==> config.mk <==
export PLATFORM = asap7
export DESIGN_NAME = mem_access_unit_flat
export DESIGN_NICKNAME = d
export VERILOG_FILES = /design/src/rtl/mem_access_unit_if.sv /design/src/rtl/mem_access_unit.sv /design/src/flat_wrapper.sv
export SDC_FILE = /design/constraint.sdc
export NUM_CORES = 1
export LEC_CHECK = 0
export ABC_AREA = 1
export BUFFER_PORTS_ARGS = -buffer_cell BUFx2_ASAP7_75t_R
export CAP_MARGIN = 20
export CORE_MARGIN = 0.75
export CORE_UTILIZATION = 39
export CORNER = BC
export CTS_CLUSTER_SIZE = 14
export DETAILED_ROUTE_END_ITERATION = 12
export GPL_TIMING_DRIVEN = 0
export PLACE_DENSITY_LB_ADDON = 0.25
export SYNTH_ARGS = -nofsm -noshare
export SYNTH_HDL_FRONTEND = slang
export SYNTH_SLANG_ARGS = --single-unit
==> constraint.sdc <==
# times in ps, capacitances in fF
create_clock -name clk_i -period 620 [get_ports clk_i]
set_clock_uncertainty 5 [all_clocks]
set_input_delay 31 -clock clk_i [delete_from_list [all_inputs] [get_ports clk_i]]
set_output_delay 31 -clock clk_i [all_outputs]
set_load 3 [all_outputs]
==> src/rtl/mem_access_unit_if.sv <==
// RAM-side request/acknowledge bus between the memory-access stage and the data RAM.
// The master drives the request fields; the slave returns read data and the acknowledge.
interface mem_access_unit_if #(
   parameter int unsigned ADDR_W = 10
);
   logic              req;
   logic              we;
   logic [ADDR_W-1:0] addr;
   logic [3:0]        be;
   logic [31:0]       wdata;
   logic [31:0]       rdata;
   logic              ack;

   modport master (
      output req,
      output we,
      output addr,
      output be,
      output wdata,
      input  rdata,
      input  ack
   );

   modport slave (
      input  req,
      input  we,
      input  addr,
      input  be,
      input  wdata,
      output rdata,
      output ack
   );
endinterface

==> src/rtl/mem_access_unit.sv <==
// Memory-access stage: turns an ALU byte address into a RAM word access (LW/LB/SW/SB),
// runs the req/ack handshake with a timeout, and holds the last loaded value for write-back.
//
//   state  | meaning
//   -------+----------------------------------------------------------
//   S_IDLE | waiting for start_i; request legality decided here
//   S_REQ  | mem.req held high with latched fields, waiting for mem.ack
//   S_DONE | one-cycle completion; done_o high, err_o reports failure
module mem_access_unit #(
   parameter logic [31:0] MEM_BASE = 32'd1024,
   parameter int unsigned ADDR_W   = 10,
   parameter int unsigned TIMEOUT  = 16
) (
   input  logic                     clk_i,
   input  logic                     rst_i,
   input  logic                     start_i,
   input  logic                     mem_wr_i,
   input  logic                     byte_op_i,
   input  logic [31:0]              alu_out_i,
   input  logic [31:0]              wr_data_i,
   output logic                     busy_o,
   output logic                     done_o,
   output logic                     err_o,
   output logic [31:0]              rd_data_o,
   mem_access_unit_if.master        mem
);

   localparam int unsigned     TMO_W    = (TIMEOUT > 1) ? $clog2(TIMEOUT) : 1;
   localparam logic [TMO_W-1:0] TMO_LAST = TMO_W'(TIMEOUT - 1);
   localparam logic [32:0]     WINDOW   = 33'd4 << ADDR_W;

   typedef enum logic [1:0] {
      S_IDLE = 2'd0,
      S_REQ  = 2'd1,
      S_DONE = 2'd2
   } state_t;

   state_t            state_q, state_d;
   logic              err_q, err_d;
   logic [31:0]       rd_q, rd_d;
   logic              req_q, req_d;
   logic              we_q, we_d;
   logic [ADDR_W-1:0] addr_q, addr_d;
   logic [3:0]        be_q, be_d;
   logic [31:0]       wdata_q, wdata_d;
   logic [TMO_W-1:0]  tmo_q, tmo_d;
   logic              byte_q, byte_d;
   logic [1:0]        lane_q, lane_d;

   logic [31:0] off;
   logic        below;
   logic        beyond;
   logic        misalign;
   logic        illegal;
   logic [3:0]  be_req;
   logic [31:0] wdata_req;
   logic [7:0]  rd_byte;

   // Request decode against the live inputs; only used in the cycle start_i is taken.
   always_comb begin
      off       = alu_out_i - MEM_BASE;
      below     = alu_out_i < MEM_BASE;
      beyond    = {1'b0, off} >= WINDOW;
      misalign  = !byte_op_i && (alu_out_i[1:0] != 2'b00);
      illegal   = below || beyond || misalign;
      be_req    = byte_op_i ? (4'b0001 << alu_out_i[1:0]) : 4'b1111;
      wdata_req = byte_op_i ? {4{wr_data_i[7:0]}} : wr_data_i;
   end

   always_comb begin
      rd_byte = 8'(mem.rdata >> {lane_q, 3'b000});
   end

   always_comb begin
      state_d = state_q;
      err_d   = err_q;
      rd_d    = rd_q;
      req_d   = req_q;
      we_d    = we_q;
      addr_d  = addr_q;
      be_d    = be_q;
      wdata_d = wdata_q;
      tmo_d   = tmo_q;
      byte_d  = byte_q;
      lane_d  = lane_q;

      case (state_q)
         S_IDLE: begin
            err_d = 1'b0;
            if (start_i) begin
               if (illegal) begin
                  state_d = S_DONE;
                  err_d   = 1'b1;
               end else begin
                  state_d = S_REQ;
                  req_d   = 1'b1;
                  we_d    = mem_wr_i;
                  addr_d  = off[ADDR_W+1:2];
                  be_d    = be_req;
                  wdata_d = wdata_req;
                  byte_d  = byte_op_i;
                  lane_d  = alu_out_i[1:0];
                  tmo_d   = '0;
               end
            end
         end

         S_REQ: begin
            // The acknowledge takes priority over an expiring timeout in the same cycle.
            if (mem.ack) begin
               state_d = S_DONE;
               err_d   = 1'b0;
               if (!we_q) begin
                  rd_d = byte_q ? {24'h0, rd_byte} : mem.rdata;
               end
            end else if (tmo_q == TMO_LAST) begin
               state_d = S_DONE;
               err_d   = 1'b1;
            end else begin
               tmo_d = tmo_q + TMO_W'(1);
            end

            if (state_d == S_DONE) begin
               req_d   = 1'b0;
               we_d    = 1'b0;
               addr_d  = '0;
               be_d    = 4'b0000;
               wdata_d = 32'h0;
            end
         end

         S_DONE: begin
            state_d = S_IDLE;
            err_d   = 1'b0;
         end

         default: begin
            state_d = S_IDLE;
            err_d   = 1'b0;
         end
      endcase
   end

   always_ff @(posedge clk_i) begin
      if (rst_i) begin
         state_q <= S_IDLE;
         err_q   <= 1'b0;
         rd_q    <= 32'h0;
         req_q   <= 1'b0;
         we_q    <= 1'b0;
         addr_q  <= '0;
         be_q    <= 4'b0000;
         wdata_q <= 32'h0;
         tmo_q   <= '0;
         byte_q  <= 1'b0;
         lane_q  <= 2'b00;
      end else begin
         state_q <= state_d;
         err_q   <= err_d;
         rd_q    <= rd_d;
         req_q   <= req_d;
         we_q    <= we_d;
         addr_q  <= addr_d;
         be_q    <= be_d;
         wdata_q <= wdata_d;
         tmo_q   <= tmo_d;
         byte_q  <= byte_d;
         lane_q  <= lane_d;
      end
   end

   assign busy_o    = (state_q != S_IDLE);
   assign done_o    = (state_q == S_DONE);
   assign err_o     = done_o && err_q;
   assign rd_data_o = rd_q;

   assign mem.req   = req_q;
   assign mem.we    = we_q;
   assign mem.addr  = addr_q;
   assign mem.be    = be_q;
   assign mem.wdata = wdata_q;

endmodule

==> src/flat_wrapper.sv <==
// flat-port wrapper written by rule: the top's interface ports become plain ports
module mem_access_unit_flat 
#(
   parameter logic [31:0] MEM_BASE = 32'd1024,
   parameter int unsigned ADDR_W   = 10,
   parameter int unsigned TIMEOUT  = 16
)
  (clk_i, rst_i, start_i, mem_wr_i, byte_op_i, alu_out_i, wr_data_i, busy_o, done_o, err_o, rd_data_o, mem_req, mem_we, mem_addr, mem_be, mem_wdata, mem_rdata, mem_ack);
  mem_access_unit_if #(.ADDR_W(ADDR_W)) mem_i ();
  input  logic clk_i;
  input  logic rst_i;
  input  logic start_i;
  input  logic mem_wr_i;
  input  logic byte_op_i;
  input  logic [31:0] alu_out_i;
  input  logic [31:0] wr_data_i;
  output logic busy_o;
  output logic done_o;
  output logic err_o;
  output logic [31:0] rd_data_o;
  output wire logic [$bits(mem_i.req)-1:0] mem_req;
  output wire logic [$bits(mem_i.we)-1:0] mem_we;
  output wire logic [$bits(mem_i.addr)-1:0] mem_addr;
  output wire logic [$bits(mem_i.be)-1:0] mem_be;
  output wire logic [$bits(mem_i.wdata)-1:0] mem_wdata;
  input wire logic [$bits(mem_i.rdata)-1:0] mem_rdata;
  input wire logic [$bits(mem_i.ack)-1:0] mem_ack;
  assign mem_req = mem_i.req;
  assign mem_we = mem_i.we;
  assign mem_addr = mem_i.addr;
  assign mem_be = mem_i.be;
  assign mem_wdata = mem_i.wdata;
  assign mem_i.rdata = mem_rdata;
  assign mem_i.ack = mem_ack;
  mem_access_unit #(.MEM_BASE(MEM_BASE), .ADDR_W(ADDR_W), .TIMEOUT(TIMEOUT)) u_core (.clk_i(clk_i), .rst_i(rst_i), .start_i(start_i), .mem_wr_i(mem_wr_i), .byte_op_i(byte_op_i), .alu_out_i(alu_out_i), .wr_data_i(wr_data_i), .busy_o(busy_o), .done_o(done_o), .err_o(err_o), .rd_data_o(rd_data_o), .mem(mem_i));
endmodule
==> impl_metrics.toml, run 1 <==
[sta]
max_clock_freq_ghz = 4.38
totalNegativeSetupSlack_ps = 0
report.final.hold_viol_count = 0
unrepaired_setup_endpoints_after_global_routing = "false"
min_period_ps = 229
fin_worst_hold_slack_ps = 2.00
tightestPinTransition_ps = 69.3
final_setup_violating_endpoints = 0
final_critical_path_setup_slack_ps = 391
final_max_tran_viols = 0
ratio_of_final_minimum_period_to_clock_period_pct = 36.9
slew_headroom_pct = 78.3

[detailed_routing]
drt_drc_violations_left = 0
top_signal_layer_used = "M5"
route.m3.wl_um = 812
route.antenna.remaining_nets = 0
post_drt_via_cell_ratio = 6.31
detail_route.wirelength.m2_um = 725
routedWlPerCell_um = 1.84
routed_wirelength_um = 1810
first_iter_violations = 93
via_count = 6206
m4_wirelength_um = 198
drt_pre_antenna_iters = 4

[layout]
antenna-diode-count = 0
final_nets = 978
leading_cell_type_in_the_layout_fill_and_taps_excluded = "BUFx2"
stdcell_count = 983
area_growth_syn_to_layout_pct = 28.5
finalInstanceArea_um2 = 96.4
drive_above_1_share_pct = 37.9
commonest_cells_after_routing_fill_and_taps_aside = "BUFx2 (244), INVx1 (128), DFFHQNx1 (90), AO21x1 (82), NAND2x1 (81)"

[critical_path]
critPathTopFamily = "simple AND/OR/NAND/NOR gates"
launching_point_of_the_worst_reg2reg_path = "u_core.state_q[1]$_SDFFE_PP0P_"
crit_type = "reg -> reg"
crit_path_max_incr_delay_ps = 53
slowest_stage = "DFFHQNx1"
critical_path_start_type = "register"
crit_start = "u_core.state_q[1]$_SDFFE_PP0P_"
critPathCaptureType = "register"
timing.reg2reg.setup_slack_ps = 391
data_arrival_time_at_the_worst_slack_endpoint_ps = 262
crit_path_frequent_cell = "AND2x4"
timing.critical_path.required_ps = 653
crit_path_cell_trace = "AND2x4 -> NAND2x1 -> AND2x4 -> INVx3 -> NOR2x1 -> BUFx3 -> BUFx4f -> AO21x1 -> AOI21x1"
cp.buffers_inverters = 3
critical_path.max_fanout = 10

[synth]
synth_sequential_area_ratio_pct = 35.0
synth-seq-cells = 90
number_of_nets_produced_by_synthesis = 758
postSynthAreaPerCell_um2 = 0.114
synth_warnings = 1
syn_inst_count = 656
number_of_different_library_cells_in_the_post_synthesis_netlist = 25
netlist_area_um2 = 75.0

[clocking]
max-clock-path-buffers = 2
insertion_delay_to_the_later_sink_of_the_worst_skew_pair_ps = 50
cts.reportedPaths.clkPinSlew_ps = 22
cts_tree = "built"
numCtsBuffers = 9
cts.repair.resized = 0
clockRootBuffer = "BUFx4"
postCtsSetupBuffers = 0
cts_hold_buffers = 23
clock-sinks = 90
cts-htree-levels = 3

[place]
dp_hpwl_um = 1440
finalWeightedCongestion = 0.569
numPortBuffers = 183
numPlacedInstances = 941
post-place-ws_ps = 393
dpl-instance-area_um2 = 91.3

[global_routing]
largest_net_degree_at_the_start_of_global_routing = 17
first_pass_grt_wire_length_um = 2790
grt_remaining_overflow = 0
grtUsageTotal_pct = 9.49
grt_pass1_vias = 5901

[floorplan]
die_h_um = 15.4
die_w_um = 15.4
core_area_um2 = 190
floorplan.die_area_um2 = 236
row_count = 51
design.portCount = 185
start_util_pct = 39.4

[pwr]
pwr_density_cell_nw_per_um2 = 5580
leakage_power_nw = 60.8
vdd_ir_drop_max_mv = 2.19

[hold_path]
worst_hold_startpoint = "mem_rdata[0]"
classification_of_the_worst_slack_hold_path = "in -> reg"

[run_status]
status = "completed"

[run]
max_cap_violations = 0
[final timing paths]
kind / end / cells after the start
worst min-delay path: u_core.rd_data_o[0]$_SDFFE_PP0P_ / 4
worst max register to register: u_core.mem.wdata[22]$_SDFFE_PP0P_ / 9
worst max-delay path: u_core.mem.wdata[22]$_SDFFE_PP0P_ / 9
worst min register to register: u_core.mem.wdata[30]$_SDFFE_PP0P_ / 2
[final cells by class]
cell class,count,area [µm²]
repair buffers,209,15.2
well taps,102,2.97
fillers,1085,94.0
clock buffers,13,2.67
inverters,134,5.98
clock inverters,3,0.496
multi-input cells,385,39.0
plain buffers,47,3.78
flip-flops and latches,90,26.2
[cells in the mapped netlist]
master / n / share of area [%]
NAND3x1: 6 / 1.3
BUFx4f: 4 / 0.62
OAI21x1: 27 / 4.2
OR4x1: 19 / 2.6
INVx1: 128 / 7.5
AOI21x1: 71 / 11
AND3x1: 9 / 1.0
XOR2x2: 1 / 0.21
BUFx6f: 1 / 0.19
DFFHQNx1: 90 / 35
AND2x4: 2 / 0.39
NAND2x1: 81 / 9.4
AND2x2: 4 / 0.47
NOR2x1: 25 / 2.9
BUFx3: 7 / 0.82
OA21x2: 21 / 2.9
NOR2x2: 2 / 0.39
AO21x1: 82 / 9.6
OA211x2: 24 / 3.7
INVx2: 4 / 0.31
NOR3x1: 1 / 0.21
BUFx2: 35 / 3.4
NAND2x2: 2 / 0.39
AO32x1: 8 / 1.2
INVx3: 2 / 0.19
[metrics by stage]
stage	total power [mW]	util (%)
floorplan	0.301	-
global placement	0.333	48.0
detailed placement	0.333	48.0
CTS	0.538	50.5
global route	0.550	50.6
finish	0.537	50.6
[registers in the layout, summed over array words and instances (netlist names)]
signal and cells:
u_core.tmo_q 4, u_core.lane_q 2, u_core.mem.we 1, u_core.mem.addr 10
u_core.err_q 1, u_core.mem.wdata 32, u_core.rd_data_o 32, u_core.state_q 2
u_core.mem.be 4, u_core.byte_q 1, u_core.mem.req 1
[cell families after synthesis]
group                     after synthesis  synth area share [%]
and+or+nand+nor                       151                  19.1
AOI/OAI and AO/OA                     233                  32.6
xor gates and xnor gates                1                 0.214
buffers and inverters                 181                  13.0
DFF                                    90                  35.0
[worst register-to-register path, delay by kind of cell (launching register included)]
kind | cells | stage delay (ps)
AOI/OAI and AO/OA | 2 | 29
and+or+nand+nor | 4 | 73
DFF | 1 | 53
buffers and inverters | 3 | 58
[report_power, final]
| part | total, mW | switching, mW | internal [mW] |
|---|---|---|---|
| registers | 0.225 | 0.00178 | 0.223 |
| clock network | 0.210 | 0.0860 | 0.124 |
| logic | 0.102 | 0.0614 | 0.0411 |
| total | 0.537 | 0.149 | 0.388 |
[layer usage]
metal | global-route usage [%] | vias up
M7 | 0 | -
M6 | 0 | 0
M5 | 3.24 | 0
M4 | 3.34 | 102
M3 | 18.0 | 393
M2 | 21.8 | 3154
M1 | - | 2557
No activity file was read; power rests on OpenSTA's default activity.
==> run 2: changes to the inputs <==
==> constraint.sdc (replaced) <==
# times in ps, capacitances in fF
create_clock -name clk_i -period 191 [get_ports clk_i]
set_clock_uncertainty 5 [all_clocks]
set_input_delay 9.55 -clock clk_i [delete_from_list [all_inputs] [get_ports clk_i]]
set_output_delay 9.55 -clock clk_i [all_outputs]
set_load 3 [all_outputs]
==> run 2 against run 1 <==
  * Register-to-register slack worse by 400 ps
  * Routed wire length up 11%
  * Clock power up 110%
  * Maximum frequency up 16%
  * The run now ends with setup timing unresolved
  * Largest power group unchanged
  * Worst hold slack worse by 1.4 ps
  * Sequential power rose to 3.2 times the previous value
  * Total power rose to 3.0 times the previous value
  * Critical path depth unchanged
  * Sequential share of layout area down 2.6 points
==> impl_metrics.toml, run 2 (synthesis results as in run 1) <==
[run_status]
status = "finished, violations left"
failed_checks = "setup timing"

[layout]
fillers = 1086
drive_above_1_share_pct = 47.2
commonest_cells_after_routing_fill_and_taps_aside = "BUFx2 (358), INVx1 (126), DFFHQNx1 (88), AO21x1 (82), NAND2x1 (81)"
antenna-diode-count = 0
area_growth_syn_to_layout_pct = 42.4
register_area_um2 = 26.3
final_nets = 1119
layout_utilization_pct = 56.1
leading_cell_type_in_the_layout_fill_and_taps_excluded = "BUFx2"
multiInputGateArea_um2 = 39.2

[floorplan]
design.portCount = 185
die_w_um = 15.4
floorplan.die_area_um2 = 236
row_count = 51
start_util_pct = 39.4
core_area_um2 = 190
die_h_um = 15.4

[sta]
report.final.hold_viol_count = 0
final_setup_violating_endpoints = 47
min_period_ps = 197
ratio_of_final_minimum_period_to_clock_period_pct = 103
final_critical_path_setup_slack_ps = -6.43
final_max_tran_viols = 0
tightestPinTransition_ps = 69.1
unrepaired_setup_endpoints_after_global_routing = "true"
slew_headroom_pct = 78.4
max_clock_freq_ghz = 5.07

[detailed_routing]
routedWlPerCell_um = 1.78
drt_drc_violations_left = 0
first_iter_violations = 84
post_drt_via_cell_ratio = 6.19
routed_wirelength_um = 2000
route.antenna.remaining_nets = 0
via_count = 6961
drt_pre_antenna_iters = 4

[clocking]
cts-htree-levels = 3
insertion_delay_to_the_later_sink_of_the_worst_skew_pair_ps = 49
clockRootBuffer = "BUFx4"
numCtsBuffers = 9
cts.reportedPaths.clkPinSlew_ps = 23
max-clock-path-buffers = 2
clock-sinks = 90
cts_tree = "built"

[critical_path]
crit_type = "reg -> reg"
critical_path.max_fanout = 10
timing.critical_path.required_ps = 224
critPathCaptureType = "register"
data_arrival_time_at_the_worst_slack_endpoint_ps = 231
critical_path_start_type = "register"

[global_routing]
grt_remaining_overflow = 0
largest_net_degree_at_the_start_of_global_routing = 15
first_pass_grt_wire_length_um = 3080
grt_pass1_vias = 6630
grtUsageTotal_pct = 10.3

[place]
finalWeightedCongestion = 0.572
numPortBuffers = 183
dp_hpwl_um = 1470

[pwr]
leakage_power_nw = 70.6
pwr_density_cell_nw_per_um2 = 15000
report.power.total_mw = 1.60
vdd_ir_drop_max_mv = 4.84

[hold_path]
classification_of_the_worst_slack_hold_path = "in -> reg"

[run]
max_cap_violations = 0
[run 2: changes by cell type in the layout (fill, tap and decap cells not counted), moves of 2 or more]
| cell | delta |
|---|---|
| INVx1 | -2 |
| BUFx4f | +2 |
| BUFx6f | +11 |
| NOR2x1 | -2 |
| BUFx24 | -4 |
| BUFx3 | +16 |
| NOR2x2 | +2 |
| BUFx2 | +114 |
| DFFHQNx2 | +2 |
| DFFHQNx1 | -2 |
[run 2: final timing paths]
kind                                      from                                 to  slack, ps  cells past startpoint
max               u_core.tmo_q[0]$_SDFFE_PP0P_  u_core.mem.wdata[17]$_SDFFE_PP0P_         -6                      9
min                              wr_data_i[24]  u_core.mem.wdata[24]$_SDFFE_PP0P_        0.6                      6
min reg2reg  u_core.mem.wdata[29]$_SDFFE_PP0P_  u_core.mem.wdata[29]$_SDFFE_PP0P_         41                      2
max reg2reg       u_core.tmo_q[0]$_SDFFE_PP0P_  u_core.mem.wdata[17]$_SDFFE_PP0P_         -6                      9
[run 2: layout make-up]
| type | instances | share of cell area [%] |
|---|---|---|
| Inverter | 134 | 5.68 |
| Clock inverter | 3 | 0.232 |
| Sequential cell | 90 | 24.6 |
| Multi-Input combinational cell | 385 | 36.7 |
| Buffer | 46 | 4.06 |
| Clock buffer | 13 | 1.37 |
| Timing Repair Buffer | 351 | 24.5 |
| Tap cell | 102 | 2.79 |
[run 2: repair_timing]
item                       CTS  global route
hold endpoints to repair    87             4
setup endpoints to repair   77            79
gates resized for setup      5            20
gates cloned                 0             3
hold buffers               139             4
setup buffers                9            13
pin swaps                    5             2
[run 2: through the flow]
step / std cells / hold WS (ps) / instance area, µm² / setup WS, ps / setup TNS (ps)
CTS: 1105 / 0.0358 / 105 / -8.47 / -264
finish: 1124 / 0.572 / 107 / -6.43 / -209
detailed placement: 941 / 22.6 / 91.7 / -22.5 / -1131
floorplan: 656 / 9.27 / 75.4 / -8.21 / -186
global route: 1124 / 0.0792 / 107 / -12.0 / -437
global placement: 941 / 22.5 / 91.7 / -22.1 / -1110
[run 2: per-layer routing]
layer	track usage (%)	wire length, µm	vias up
M1	-	-	2839
M2	23.0	742	3581
M3	21.1	979	452
M4	3.56	223	89
M5	2.40	57	0
M6	0	0	0
M7	0	0	-
[run 2: worst max-delay path, cell delays in order (launching register included)]
cell      delay, ps
DFFHQNx1         43
NOR2x1           18
AND3x1           18
INVx1            10
AND3x4           22
NOR2x2            9
BUFx6f           16
BUFx6f           15
AO21x1           17
AOI21x1           8
[run 2: power by group]
group          total (mW)  switching [mW]  internal (mW)  leakage, nW
combinational       0.422           0.223          0.199         54.4
sequential          0.730         0.00520          0.725         14.9
clock               0.445           0.256          0.190         1.31
